**config.mk**
```make
export PLATFORM = asap7
export DESIGN_NAME = fifo_uart_tx
export DESIGN_NICKNAME = d
export VERILOG_FILES = /design/src/rtl/fifo_uart_tx.sv
export SDC_FILE = /design/constraint.sdc
export NUM_CORES = 1
export LEC_CHECK = 0
export ABC_AREA = 0
export BUFFER_PORTS_ARGS = -buffer_cell BUFx2_ASAP7_75t_R
export CORE_ASPECT_RATIO = 0.75
export CORE_MARGIN = 3
export CORE_UTILIZATION = 60
export CORNER = TC
export DETAILED_ROUTE_END_ITERATION = 16
export MAX_ROUTING_LAYER = M5
export PLACE_DENSITY = 0.84
export SYNTH_ARGS = -nofsm -noshare
export SYNTH_HDL_FRONTEND = slang
export SYNTH_SLANG_ARGS = --single-unit
```
**constraint.sdc**
```tcl
# times in ps, capacitances in fF
create_clock -name clk -period 320 [get_ports clk]
set_input_delay 32 -clock clk [delete_from_list [all_inputs] [get_ports clk]]
set_output_delay 32 -clock clk [all_outputs]
set_load 1 [all_outputs]
```
**src/rtl/fifo_uart_tx.sv**
```systemverilog
// fifo_uart_tx: reads bytes from a normal-mode FIFO and sends each one on an
// 8N1 UART line, LSB first. The only data storage is a one-byte shift register.
module fifo_uart_tx #(
    parameter int unsigned BAUD_DIV  = 868,  // clk cycles per UART bit, 4..65535
    parameter int unsigned STOP_BITS = 1     // 1 or 2
) (
    input  logic       clk,
    input  logic       reset,
    input  logic       en,
    input  logic       empty,
    input  logic [7:0] q,
    output logic       rdreq,
    output logic       tx,
    output logic       busy,
    output logic       byte_done,
    output logic       line_done
);

    localparam logic [2:0] S_IDLE  = 3'd0;
    localparam logic [2:0] S_RD    = 3'd1;
    localparam logic [2:0] S_LATCH = 3'd2;
    localparam logic [2:0] S_START = 3'd3;
    localparam logic [2:0] S_DATA  = 3'd4;
    localparam logic [2:0] S_STOP  = 3'd5;

    localparam logic [15:0] BAUD_LAST = 16'(BAUD_DIV - 1);
    localparam logic [2:0]  STOP_LAST = 3'(STOP_BITS - 1);

    logic [2:0]  state_q,     state_d;
    logic        tx_q,        tx_d;
    logic        rdreq_q,     rdreq_d;
    logic        byte_done_q, byte_done_d;
    logic        line_done_q, line_done_d;
    logic [7:0]  shreg_q,     shreg_d;
    logic [2:0]  bit_cnt_q,   bit_cnt_d;
    logic [15:0] baud_cnt_q,  baud_cnt_d;
    logic        baud_end;

    assign baud_end = (baud_cnt_q == BAUD_LAST);

    // Next-state and next-output logic for the read/serialise sequence.
    always_comb begin
        // NOTE: every signal gets a default before the case so no path leaves
        // one unassigned, which would infer a latch.
        state_d     = state_q;
        tx_d        = tx_q;
        rdreq_d     = 1'b0;
        byte_done_d = 1'b0;
        line_done_d = 1'b0;
        shreg_d     = shreg_q;
        bit_cnt_d   = bit_cnt_q;
        baud_cnt_d  = baud_cnt_q;

        case (state_q)
            S_IDLE: begin
                tx_d = 1'b1;
                if (en && !empty) begin
                    rdreq_d = 1'b1;
                    state_d = S_RD;
                end
            end
            S_RD: begin
                // rdreq drops back to 0 by default: exactly one read per byte.
                state_d = S_LATCH;
            end
            S_LATCH: begin
                shreg_d    = q;
                tx_d       = 1'b0;
                baud_cnt_d = 16'd0;
                state_d    = S_START;
            end
            S_START: begin
                if (baud_end) begin
                    baud_cnt_d = 16'd0;
                    tx_d       = shreg_q[0];
                    bit_cnt_d  = 3'd0;
                    state_d    = S_DATA;
                end else begin
                    baud_cnt_d = baud_cnt_q + 16'd1;
                end
            end
            S_DATA: begin
                if (baud_end) begin
                    baud_cnt_d = 16'd0;
                    // Rotate rather than shift in zeros: after eight bit periods
                    // the register holds the original byte again, which the stop
                    // state uses to recognise a line feed.
                    shreg_d    = {shreg_q[0], shreg_q[7:1]};
                    bit_cnt_d  = bit_cnt_q + 3'd1;
                    if (bit_cnt_q == 3'd7) begin
                        tx_d    = 1'b1;
                        state_d = S_STOP;
                    end else begin
                        tx_d = shreg_q[1];
                    end
                end else begin
                    baud_cnt_d = baud_cnt_q + 16'd1;
                end
            end
            S_STOP: begin
                // bit_cnt counts stop bits here (it wrapped to 0 leaving DATA).
                if (baud_end) begin
                    baud_cnt_d = 16'd0;
                    if (bit_cnt_q == STOP_LAST) begin
                        byte_done_d = 1'b1;
                        line_done_d = (shreg_q == 8'h0A);
                        bit_cnt_d   = 3'd0;
                        state_d     = S_IDLE;
                    end else begin
                        bit_cnt_d = bit_cnt_q + 3'd1;
                    end
                end else begin
                    baud_cnt_d = baud_cnt_q + 16'd1;
                end
            end
            default: begin
                tx_d    = 1'b1;
                state_d = S_IDLE;
            end
        endcase
    end

    // State registers; reset drives the line idle-high immediately.
    always_ff @(posedge clk or posedge reset) begin
        // NOTE: non-blocking assignments so every flop samples the values from
        // before this edge, independent of statement order.
        if (reset) begin
            state_q     <= S_IDLE;
            tx_q        <= 1'b1;
            rdreq_q     <= 1'b0;
            byte_done_q <= 1'b0;
            line_done_q <= 1'b0;
            shreg_q     <= 8'h00;
            bit_cnt_q   <= 3'd0;
            baud_cnt_q  <= 16'd0;
        end else begin
            state_q     <= state_d;
            tx_q        <= tx_d;
            rdreq_q     <= rdreq_d;
            byte_done_q <= byte_done_d;
            line_done_q <= line_done_d;
            shreg_q     <= shreg_d;
            bit_cnt_q   <= bit_cnt_d;
            baud_cnt_q  <= baud_cnt_d;
        end
    end

    assign rdreq     = rdreq_q;
    assign tx        = tx_q;
    assign busy      = (state_q != S_IDLE);
    assign byte_done = byte_done_q;
    assign line_done = line_done_q;

endmodule

```
**Word level (Yosys, flattened, before mapping)**

Index checks and enable logic that the tools add are counted.

- Bits in registers: 34
- Bits in latches: 0
- RAM bits: 0
- ROM bits: 0
- Input bits: 12
- Output and inout port bits: 5
- Word-level logic and storage cells: 67
- Memories kept: 0

- Add/subtract/negate cells: 2
- $mul: 0
- Divide/modulo/power cells: 0
- Magnitude comparators: 0
- Equal/unequal tests: 14
- Shifts and indexed selects: 0
- Multiplexer cells: 28
- Bitwise gates (word level): 1
- Reduce and logical (&&, ||, !) cells: 14

Operators by type and width:

| kind | number |
|---|---|
| $pmux W16 S2 | 1 |
| $mux W3 | 10 |
| $pmux W3 S6 | 1 |
| $add A16 B1 Y16 const B | 1 |
| $eq A16 B10 Y1 const B | 1 |
| $mux W16 | 1 |
| $pmux W8 S2 | 1 |
| $ne A2 B2 Y1 const B | 6 |
| $mux W1 | 11 |
| $eq A3 B3 Y1 const B | 3 |
| $pmux W3 S3 | 1 |
| $eq A8 B4 Y1 const B | 1 |
| $mux W8 | 1 |
| $eq A3 B2 Y1 const B | 2 |
| $logic_not A3 Y1 | 2 |
| $reduce_and A6 Y1 | 1 |
| $reduce_bool A3 Y1 | 2 |
| $pmux W1 S4 | 1 |
| $reduce_and A4 Y1 | 1 |
| $reduce_bool A2 Y1 | 2 |
| $add A3 B1 Y3 const B | 1 |
| $eq A3 B1 Y1 const B | 1 |
| $reduce_and A3 Y1 | 1 |
| $reduce_or A3 Y1 | 1 |
| 5 further kinds | 5 |

**Logic depth before layout (Yosys ltp)**

Gate-level depths: netlist of run 1.

- Depth after elaboration: 4
- Gate-level depth with buffers: 6
- Mapped depth without buffers: 5

**Least setup slack after synthesis of run 1**

No wires, ideal clock.

- Kind: flip-flop to flip-flop
- Start point: register baud_cnt_q[0]
- End point: register baud_cnt_q[12]
- Library setup time: 18.5 ps
- Data arrival time: 282.1 ps
- Data required time: 301.5 ps
- Slack: 19.4 ps
- Stages on the path, launching flop included: 6
- Path buffers: 0
- Period minus slack after synthesis: 300.6 ps
- Cell sequence: DFFASRHQNx1 OR3x1 OR5x1 OR5x1 XOR2x2 AND2x4

- Cells in the longest elaborated chain, start to end: 3
- Elaborated cells between the ends (all ways): 4
- Those cells by class: add/sub (1); eq/ne (1); mux (2)

Ends and longest elaborated chain:

| what | RTL line | RTL |
|---|---|---|
| from (decl) | 36 | `logic [15:0] baud_cnt_q, baud_cnt_d;` |
| from (signal assigned) | 144 | `baud_cnt_q <= baud_cnt_d;` |
| $add A16 B1 Y16 / $eq A16 B10 Y1 (equally long branches) | -- |  |
| $mux W16 (*) | 73, 83, 102 |  |
| $pmux W16 S2 (*) | 54 | `case (state_q)` |

Mark *: on every way between the ends. The rest lies on a longest branch, timed or not.
A chain may end at the register's enable or synchronous reset.

**Worst setup path after layout of run 1**

- Start point: register baud_cnt_q[1]
- End point: register baud_cnt_q[12]

The elaborated chain is that of the path after synthesis.

==> summary.md, run 1 <==
| Metric | Value |
|---|---|
| Area of the multi-input gates | `14.1 sq um` |
| Fillers | `215` |
| Root buf cell | `BUFx2` |
| Synth cell types | `33` |
| DP HPWL | `417 um` |
| Vias per inst | `6.98` |
| Post-Layout Cell Count | `297` |
| HP Class | `in -> async` |
| Global-route wire length before repair | `866 um` |
| Setup TNS | `0 ps` |
| Routed Antenna Nets | `0` |
| Synth Instances | `190` |
| Register area | `12.9 sq um` |
| Fmax | `3.21 GHz` |
| CTS clk-pin slew, worst paths | `32 ps` |
| Post-synthesis sequential area ratio | `45.5%` |
| Drt total wl | `547 um` |
| Pre-CTS setup slack | `17.5 ps` |
| Final hold viol count | `0` |
| Remaining DRCs | `0` |
| Number of port buffers | `16` |
| Antenna Cells | `0` |
| Crit end category | `register` |
| Critical path launch point type | `register` |
| Clk Latency, worst-skew pair | `53 ps` |
| Gpl congestion | `0.594` |
| CP Class | `reg -> reg` |
| Starting Density | `63.3%` |
| Area after DPL | `32.6 sq um` |
| Clk sinks | `34` |
| CTS tree | `built` |
| Maximum fanout along the worst path | `6` |
| Critical path arrival | `348 ps` |
| Initial DRT Pass Iterations | `4` |
| Final nets | `266` |
| Vias | `2,074` |
| GRT overflow | `0` |
| Worst Skew | `5.24 ps` |
| Final period utilization | `97.2%` |
| Status | `complete, no violations` |
| Pwr per Cell Area | `5370 nW/um^2` |
| DIE WIDTH | `13.9 um` |
| Largest net degree at the start of global routing | `19` |
| Max-cap violations | `0` |
| Post-cts resize count | `0` |
| Placed Cells incl. Taps | `287` |
| Syn Std Cell Area | `28.3 sq um` |
| FF+latch count, synth | `34` |
| Clock Path Buffers | `2` |
| Core Area | `44.7 sq um` |
| Slew @ Worst Pin | `152 ps` |
| Final worst slack | `8.94 ps` |
| Die area | `166 sq um` |
| Critical path required time | `357 ps` |
| RSZ-0062 raised after global routing | `false` |
| Avg WL per Cell | `1.84 um` |
| Slew HR | `52.5%` |
| Row Count | `21` |
| Post-CTS Setup Bufs | `0` |
| Setup Viol. Count Final | `0` |
| P_leak | `26.9 nW` |
| Worst reg2reg path depth | `5` |
| Area growth from synthesis to layout | `18.8%` |
| Peak VDD IR | `2330 uV` |
| Die Y | `11.9 um` |
| Fraction of layout cells with a size suffix above 1 | `30.2%` |
| Initial DRC count | `54` |
| I/O pins | `17` |
| Mapped Avg Cell Area | `0.149 sq um` |
| Number of global-route vias before repair | `1,733` |
| Ys Warns | `1` |
| Num CTS Buffers | `5` |
| WHS | `10.8 ps` |
| Min Tclk post-route | `311 ps` |
| H-tree levels | `2` |
| Tot GR Track Use | `5.24%` |
| Post-route cell area | `33.6 sq um` |
| Count of final max-slew check failures | `0` |
## Yosys cell counts (all sizes together)
| master | number | share of area, % |
|---|---|---|
| INV | 21 | 3.2 |
| NAND2 | 9 | 2.8 |
| BUF | 4 | 1.3 |
| AO221 | 8 | 4.1 |
| AND3 | 16 | 5.0 |
| NOR3 | 1 | 0.57 |
| AO32 | 3 | 1.2 |
| AO211 | 1 | 0.82 |
| TIEHI | 1 | 0.15 |
| AND5 | 3 | 1.9 |
| DFFASRHQN | 34 | 46 |
| OA21 | 2 | 0.72 |
| OR2 | 3 | 0.93 |
| OAI21 | 5 | 2.1 |
| XOR2 | 6 | 3.4 |
| NOR2 | 2 | 0.62 |
| AND2 | 21 | 6.7 |
| AOI21 | 4 | 1.6 |
| AND4 | 5 | 1.9 |
| AO21 | 10 | 3.1 |
| XNOR2 | 2 | 1.2 |
| OA31 | 1 | 0.77 |
| OR3 | 16 | 4.9 |
| OR4 | 2 | 0.72 |
| OA211 | 3 | 1.2 |
| AOI211 | 3 | 1.9 |
| OR5 | 4 | 1.6 |
## stage by stage
step	power (mW)	utilization, %
final	0.181	75.2
after global routing	0.186	75.2
after CTS	0.181	75.2
after detailed placement	0.0997	73.0
after global placement	0.0996	73.0
after floorplan	0.0961	-
## registers in the layout, summed over array words and instances (netlist names)
signal	cells
tx	1
rdreq	1
line_done	1
shreg_q	8
bit_cnt_q	3
byte_done	1
baud_cnt_q	16
state_q	3
## layout by cell type, fill, tap and decap left out
cell | Yosys | routed
NOR2x1 | 2 | 2
AND4x2 | 1 | 1
AO211x2 | 1 | 1
AOI21x1 | 4 | 4
AND2x2 | 20 | 20
NOR3x1 | 1 | 1
AND2x4 | 1 | 1
BUFx2 | 3 | 24
XNOR2x2 | 1 | 1
OAI21x1 | 5 | 5
BUFx10 | 0 | 1
NAND2x1 | 9 | 9
DFFASRHQNx1 | 34 | 34
XNOR2x1 | 1 | 1
AO32x1 | 3 | 3
OA211x2 | 3 | 3
BUFx3 | 0 | 10
AND3x1 | 15 | 15
AND4x1 | 4 | 4
INVx1 | 21 | 21
AND3x2 | 1 | 1
AOI211x1 | 3 | 3
OR3x1 | 16 | 16
AND5x1 | 2 | 2
OR2x2 | 3 | 3
TIEHIx1 | 1 | 34
XOR2x2 | 6 | 6
AO221x1 | 8 | 8
AND5x2 | 1 | 1
OA21x2 | 2 | 2
OA31x2 | 1 | 1
AO21x1 | 10 | 10
BUFx8 | 0 | 1
OR4x1 | 2 | 2
OR5x1 | 4 | 4
## final timing paths
kind | startpoint | end | slack, ps
max | baud_cnt_q[1]$_DFFE_PP0P_ | baud_cnt_q[12]$_DFFE_PP0P_ | 9
min | reset | line_done$_DFF_PP0_ | 11
max reg2reg | baud_cnt_q[1]$_DFFE_PP0P_ | baud_cnt_q[12]$_DFFE_PP0P_ | 9
min reg2reg | shreg_q[7]$_DFFE_PP0P_ | line_done$_DFF_PP0_ | 75
max in group asynchronous | reset | baud_cnt_q[6]$_DFFE_PP0P_ | 216
min in group clk | q[4] | shreg_q[4]$_DFFE_PP0P_ | 15
## critical path, stage by stage, from the launching register on
cell and delay (ps):
DFFASRHQNx1 80, OR3x1 50, OR5x1 59, OR5x1 51
XOR2x2 36, AND2x4 18
## area by class of cell
class | instances | share of cell area (%)
tie cells | 34 | 4.43
inverters | 21 | 2.73
multi-input cells | 130 | 41.9
well taps | 42 | 3.64
clock buffers | 8 | 2.43
flip-flops and latches | 34 | 38.4
repair buffers | 28 | 6.51
## metal layers
layer	global-route usage (%)	routed length, um
M2	10.7	232
M3	6.41	227
M4	1.37	68
M5	1.17	18
M6	-	0
M7	-	0
## cell families (layout without fill, tap and decap cells)
family / Yosys count / count (layout) / synth area share, %
buf+inv: 25 / 57 / 4.53
xor+xnor: 8 / 8 / 4.59
compound gates: 40 / 40 / 17.6
simple gates: 82 / 82 / 27.6
flops: 34 / 34 / 45.5
other cells: 1 / 34 / 0.155
## report_power, final
part	total (mW)	internal, mW	switching, mW	leakage [nW]
logic	0.0115	0.00387	0.00764	20.3
clock network	0.0833	0.0423	0.0410	0.955
registers	0.0857	0.0848	0.000926	5.61
## repair_timing
action | in CTS | in global routing
hold endpoints to repair | 1 | 0
hold buffers | 2 | 0
endpoints found under the setup margin | 0 | 0
Note: power is estimated with default switching activity, not from simulation.
==> run 2: changes to the inputs <==
CELL_PAD_IN_SITES_DETAIL_PLACEMENT = 1   (was not set)
CELL_PAD_IN_SITES_GLOBAL_PLACEMENT = 1   (was not set)
CORE_UTILIZATION = 53   (was 60)
PLACE_DENSITY = 0.9   (was 0.84)
REMOVE_ABC_BUFFERS = 1   (was not set)
clock period = 365 ps   (was 320 ps; I/O delays follow)
==> summary.md, run 2 (synthesis results as in run 1) <==
| Metric | Value |
|---|---|
| CP Class | `reg -> reg` |
| Critical path cell sequence | `OR3x1 > OR5x1 > OR5x1 > XOR2x2 > AND2x4` |
| Slew @ Worst Pin | `132 ps (-19.4 ps)` |
| Area after DPL | `32.2 sq um (-1.4%)` |
| Core Area | `49.7 sq um (+11%)` |
| Final core area utilization | `66.5% (-8.7 points)` |
| Gate power share | `6.5% (about the same)` |
| Fillers | `374 (+74%)` |
| Clock Path Buffers | `2 (unchanged)` |
| Slew HR | `58.6% (+6.1 points)` |
| Worst reg2reg startpoint | `baud_cnt_q[0]$_DFFE_PP0P_` |
| Register area | `12.9 sq um (unchanged)` |
| Status | `complete, no violations` |
| Worst Skew | `5.74 ps (+0.503 ps)` |
| Post-Layout Cell Count | `292 (-1.7%)` |
| Critical path launch point type | `register` |
| Number of port buffers | `16 (unchanged)` |
| Int Power | `0.115 mW (-12%)` |
| Crit end category | `register` |
| Placed Cells incl. Taps | `283 (-1.4%)` |
| Num CTS Buffers | `5 (unchanged)` |
| Global-route wire length before repair | `945 um (+9.1%)` |
| Sw frac | `27.3% (-0.13 points)` |
| Tot GR Track Use | `5.24% (about the same)` |
| R2R Path End | `baud_cnt_q[12]$_DFFE_PP0P_` |
| Area of the multi-input gates | `14.1 sq um (unchanged)` |
| Vias per inst | `7.01 (+0.44%)` |
| Initial DRC count | `44 (-19%)` |
| Post-CTS Setup Bufs | `0 (unchanged)` |
| Largest net degree at the start of global routing | `21 (+2)` |
| Clock power share | `45.9% (-0.3 points)` |
| Slowest cell on the critical path | `DFFASRHQNx1` |
| DP HPWL | `474 um (+14%)` |
| Max FFs per register | `16 (unchanged)` |
| Final hold viol count | `0 (unchanged)` |
| Count of final max-slew check failures | `0 (unchanged)` |
| DIE WIDTH | `14.4 um (+3.6%)` |
| Pwr per Cell Area | `4780 nW/um^2 (-11%)` |
| Starting Density | `56.9% (-6.4 points)` |
| Critical path arrival | `359 ps (+12 ps)` |
| Avg WL per Cell | `2.06 um (+12%)` |
| Routed Antenna Nets | `0 (unchanged)` |
| Clk Latency, worst-skew pair | `53 ps (about the same)` |
| Fraction of layout cells with a size suffix above 1 | `28.2% (-2.0 points)` |
| RSZ-0062 raised after global routing | `false` |
| Final worst slack | `42.0 ps (+33.0 ps)` |
| I/O pins | `17 (unchanged)` |
| Top reg by flops | `baud_cnt_q` |
| Vias | `2,048 (-1.3%)` |
| Largest regs | `baud_cnt_q: 16 flops, shreg_q: 8 flops` |
| Pre-CTS setup slack | `52.2 ps (+34.7 ps)` |
| Gpl congestion | `0.593 (-0.25%)` |
| Max-cap violations | `0 (unchanged)` |
| Fmax | `3.10 GHz (-3.7%)` |
| Number of global-route vias before repair | `1,819 (+5.0%)` |
| Drt total wl | `601 um (+9.9%)` |
| Row Count | `22 (+4.8%)` |
| Crit-path max cell delay | `87 ps (+7 ps)` |
| Min Tclk post-route | `323 ps (+12.0 ps)` |
| Root buf cell | `BUFx2` |
| Reg2Reg Setup Slack | `42 ps (+33 ps)` |
| Die area | `178 sq um (+6.9%)` |
| P_leak | `25.5 nW (-5.0%)` |
| Clk sinks | `34 (unchanged)` |
| Initial DRT Pass Iterations | `4 (unchanged)` |
| Critical path destination | `baud_cnt_q[12]$_DFFE_PP0P_` |
| CTS clk-pin slew, worst paths | `33 ps (about the same)` |
| Die Y | `12.3 um (+3.2%)` |
| CP dominant cell by count | `OR5x1` |
| Switching power | `0.0432 mW (-13%)` |
| Crit path from | `baud_cnt_q[0]$_DFFE_PP0P_` |
| HP Class | `in -> reg` |
| CTS tree | `built` |
| Setup TNS | `0 ps (unchanged)` |
| GRT overflow | `0 (unchanged)` |
| Maximum fanout along the worst path | `6 (unchanged)` |
| Post-route cell area | `33.1 sq um (-1.6%)` |
| Remaining DRCs | `0 (unchanged)` |
| Critical path required time | `401 ps (+45 ps)` |
| H-tree levels | `2 (unchanged)` |
| Final nets | `259 (-2.6%)` |
| Worst reg2reg path depth | `5 (unchanged)` |
| Setup Viol. Count Final | `0 (unchanged)` |
| Antenna Cells | `0 (unchanged)` |
| Most frequent cells in the layout | `34 x DFFASRHQNx1, 34 x TIEHIx1, 23 x BUFx2, 21 x INVx1, 20 x AND2x2` |
| Post-cts resize count | `0 (unchanged)` |
| Area growth from synthesis to layout | `16.8%` |
| Peak VDD IR | `1990 uV (-15%)` |
| Final period utilization | `88.5% (-8.7 points)` |
| Sequential Power Share | `47.6% (about the same)` |
run 2: power by group through the flow:
stage	clock network, mW	registers (mW)	logic, mW
final	0.0726	0.0751	0.0103
after floorplan	0	0.0775	0.00680
after global routing	0.0778	0.0751	0.0110
after detailed placement	0	0.0776	0.00987
after CTS	0.0733	0.0751	0.0101
after global placement	0	0.0775	0.00976
run 2: how the worst min path moves through the flow:
stage / start / end / slack [ps] / cells after the start
after floorplan: en / rdreq$_DFF_PP0_ / 39 / 1
after global placement: en / rdreq$_DFF_PP0_ / 58 / 2
after detailed placement: en / rdreq$_DFF_PP0_ / 59 / 2
after CTS: empty / rdreq$_DFF_PP0_ / 3 / 3
after global routing: empty / rdreq$_DFF_PP0_ / 1 / 3
final: empty / rdreq$_DFF_PP0_ / 4 / 3
run 2: per-layer routing:
metal  routed length [um]  vias up  GRT usage [%]
M1                      -      760              -
M2                    265     1128           10.6
M3                    245      145           6.44
M4                     60       15           1.18
M5                     29        0           1.48
M6                      0        0              -
M7                      0        -              -
run 2: timing repair:
action                     CTS  global route
hold endpoints to repair     1             0
hold buffers                 1             0
setup endpoints to repair    0             0
run 2: final cells by class:
type	count	area share, %
Inverter	21	2.78
Tie cell	34	4.50
Multi-Input combinational cell	130	42.6
Clock buffer	8	2.47
Timing Repair Buffer	21	4.81
Sequential cell	34	39.0
Tap cell	44	3.88
run 2: critical path, delay by kind of cell, from the launching register on:
kind | cells | cell delay [ps]
simple gates | 4 | 182
xor+xnor | 1 | 36
flops | 1 | 87
run 2: metrics by stage:
step | total power [mW] | hold slack, ps
2_1_floorplan | 0.0843 | 38.8
3_3_place_gp | 0.0873 | 58.3
3_5_place_dp | 0.0874 | 58.5
4_1_cts | 0.159 | 3.44
5_1_grt | 0.164 | 1.01
6_report | 0.158 | 3.70
==> run 3: changes to the inputs <==
ABC_AREA = 1   (was 0)
==> summary.md, run 3 <==
| Metric | Value |
|---|---|
| Final hold viol count | `0 (unchanged)` |
| Leading area contributor after synthesis | `DFFASRHQNx1` |
| Post-CTS Hold Fix Bufs | `0 (-1)` |
| R2R Path End | `shreg_q[0]$_DFFE_PP0P_` |
| Remaining DRCs | `0 (unchanged)` |
| DP HPWL | `623 um (+31%)` |
| CTS clk-pin slew, worst paths | `35 ps (+2 ps)` |
| Asr flop ratio synth | `100% (unchanged)` |
| Setup TNS | `0 ps (unchanged)` |
| Worst Hold Endpoint | `rdreq$_DFF_PP0_` |
| FF+latch count, synth | `34 (unchanged)` |
| Antenna Cells | `0 (unchanged)` |
| Post-cts resize count | `0 (unchanged)` |
| P_leak | `33.6 nW (+32%)` |
| Post-CTS Setup Bufs | `0 (unchanged)` |
| Synth top cells by count | `50 x NOR2x1, 39 x NAND2x1, 34 x DFFASRHQNx1, 32 x OAI21x1, 29 x INVx1` |
| Crit end category | `register` |
| Count of final max-slew check failures | `0 (unchanged)` |
| H-tree levels | `2 (unchanged)` |
| Initial DRT Pass Iterations | `3 (-1)` |
| Worst Skew | `6.46 ps (+0.713 ps)` |
| Number of global-route vias before repair | `2,522 (+39%)` |
| Syn Std Cell Area | `40.0 sq um (+41%)` |
| Gpl congestion | `0.596 (+0.51%)` |
| Final core area utilization | `61.8% (-4.7 points)` |
| Min Tclk post-route | `317 ps (-6.19 ps)` |
| Commonest non-fill, non-tap cell in the layout | `NOR2x1` |
| Setup Viol. Count Final | `0 (unchanged)` |
| Peak VDD IR | `1490 uV (-25%)` |
| CTS tree | `built` |
| Final period utilization | `86.8% (-1.7 points)` |
| Critical path arrival | `352 ps (-7 ps)` |
| Critical path launch point type | `register` |
| Largest regs | `baud_cnt_q: 16 flops, shreg_q: 8 flops` |
| Maximum fanout along the worst path | `18 (+12)` |
| Most frequent cells in the layout | `50 x NOR2x1, 39 x NAND2x1, 34 x DFFASRHQNx1, 34 x TIEHIx1, 32 x OAI21x1` |
| Reg2Reg Setup Slack | `48 ps (+6 ps)` |
| Slew HR | `53.9% (-4.7 points)` |
| Ranking of synthesized cells by area | `DFFASRHQNx1 32%, NOR2x1 11%, OAI21x1 9.3%, NAND2x1 8.5%, NOR2x2 5.8%` |
| CP Class | `reg -> reg` |
| Number of port buffers | `16 (unchanged)` |
| Initial DRC count | `28 (-36%)` |
| Worst reg2reg path depth | `5 (unchanged)` |
| RSZ-0062 raised after global routing | `false` |
| Hold Path Depth | `3 (unchanged)` |
| Slew @ Worst Pin | `147 ps (+14.9 ps)` |
| Die area | `217 sq um (+22%)` |
| Clk Latency, worst-skew pair | `56 ps (+3 ps)` |
| Area growth from synthesis to layout | `8.35%` |
| Fmax | `3.16 GHz (+2.0%)` |
| Final nets | `356 (+37%)` |
| Clk sinks | `34 (unchanged)` |
| Global-route wire length before repair | `1.25 mm (+32%)` |
| Total Power | `0.165 mW (+4.3%)` |
| Die Y | `13.5 um (+9.7%)` |
| Post-Layout Cell Count | `397 (+36%)` |
| Fraction of layout cells with a size suffix above 1 | `23.8% (-4.5 points)` |
| Tot GR Track Use | `5.73% (+0.49 points)` |
| Max-cap violations | `0 (unchanged)` |
| Pwr per Cell Area | `3800 nW/um^2 (-20%)` |
| HP Class | `in -> reg` |
| Core Area | `70.1 sq um (+41%)` |
| I/O pins | `17 (unchanged)` |
| Drt total wl | `784 um (+30%)` |
| DIE WIDTH | `16.0 um (+11%)` |
| Routed Antenna Nets | `0 (unchanged)` |
| Starting Density | `57.0% (+0.085 points)` |
| Clock Path Buffers | `2 (unchanged)` |
| Ys Warns | `1 (unchanged)` |
| Share of the synthesized area in the top cell type | `32.2% (-13 points)` |
| Vias per inst | `6.55 (-6.7%)` |
| Max FFs per register | `16 (unchanged)` |
| Post-synthesis sequential area ratio | `32.2% (-13 points)` |
| Hold_sp | `empty` |
| Largest net degree at the start of global routing | `20 (-4.8%)` |
| GRT overflow | `0 (unchanged)` |
| Vias | `2,599 (+27%)` |
| Placed Cells incl. Taps | `389 (+37%)` |
| Top reg by flops | `baud_cnt_q` |
| Root buf cell | `BUFx2` |
| Synth Flop Type | `DFFASRHQNx1` |
| Worst reg2reg startpoint | `state_q[1]$_DFFE_PP0P_` |
| Synth Instances | `300 (+58%)` |
| Avg WL per Cell | `1.97 um (-4.1%)` |
| Num CTS Buffers | `5 (unchanged)` |
| Synth cell types | `32 (-3.0%)` |
| Critical path required time | `400 ps (about the same)` |
| Row Count | `26 (+18%)` |
| Most common cell in the synthesized netlist | `NOR2x1` |
| Status | `complete, no violations` |
| Mapped Avg Cell Area | `0.133 sq um (-11%)` |
run 3: cell count changes in the layout (fill, tap and decap cells not counted), sizes merged, moves of 12 or more:
| cell | delta |
|---|---|
| INV | +17 |
| OAI21 | +27 |
| OR3 | -16 |
| NAND3 | +12 |
| NAND2 | +41 |
| NOR2 | +64 |
run 3: per-stage QoR:
stage / worst slack (ps) / hold slack (ps) / cell area, sq um
2_1_floorplan: 65.7 / 50.6 / 39.6
3_3_place_gp: 60.3 / 65.7 / 42.5
3_5_place_dp: 53.9 / 67.0 / 42.5
4_1_cts: 47.3 / 5.18 / 43.3
5_1_grt: 38.3 / 3.84 / 43.3
6_report: 48.1 / 5.24 / 43.3
run 3: logic make-up after synthesis:
kind of cell           after synthesis  share of synthesized area, %
AND/OR/NAND/NOR                    152                          40.0
buffers and inverters               51                          9.37
XOR/XNOR                             5                          2.04
flip-flops                          34                          32.2
other                                1                         0.109
AO/OA/AOI/OAI                       57                          16.2
run 3: per-layer routing:
layer	part of all wire, %	vias up	global-route usage [%]	wire (um)
M1	-	989	-	-
M2	41	1492	9.69	322
M3	50	100	9.01	389
M4	7.3	18	1.60	57
M5	1.9	0	0.913	15
M6	0	0	-	0
M7	0	-	-	0
run 3: where the power goes:
group	switching [mW]	internal (mW)	total (mW)	leakage, nW
combinational	0.00911	0.00498	0.0141	27.2
clock	0.0410	0.0379	0.0789	1.03
sequential	0.00122	0.0705	0.0717	5.37
run 3: worst max path at each step:
| stage | end | startpoint |
|---|---|---|
| after CTS | shreg_q[0]$_DFFE_PP0P_ | state_q[1]$_DFFE_PP0P_ |
| after floorplan | shreg_q[0]$_DFFE_PP0P_ | state_q[1]$_DFFE_PP0P_ |
| after detailed placement | shreg_q[0]$_DFFE_PP0P_ | state_q[1]$_DFFE_PP0P_ |
| after global placement | shreg_q[6]$_DFFE_PP0P_ | state_q[2]$_DFFE_PP0P_ |
| after global routing | shreg_q[3]$_DFFE_PP0P_ | state_q[1]$_DFFE_PP0P_ |
| final | shreg_q[0]$_DFFE_PP0P_ | state_q[1]$_DFFE_PP0P_ |
run 3: cell type report:
class                      instances  area, sq um
multi-input combinational        214         23.3
tap                               52         1.52
tie                               34         1.49
timing repair buffer              18         1.40
sequential                        34         12.9
clock buffer                       7        0.773
fill                             537         26.8
clock inverter                     1       0.0729
inverter                          37         1.88
run 3: critical path, cell delays in order (launching register included):
cell	delay [ps]
DFFASRHQNx1	102
BUFx3	39
NAND2x2	14
NOR2x2	47
AOI21x1	63
OAI21x1	28
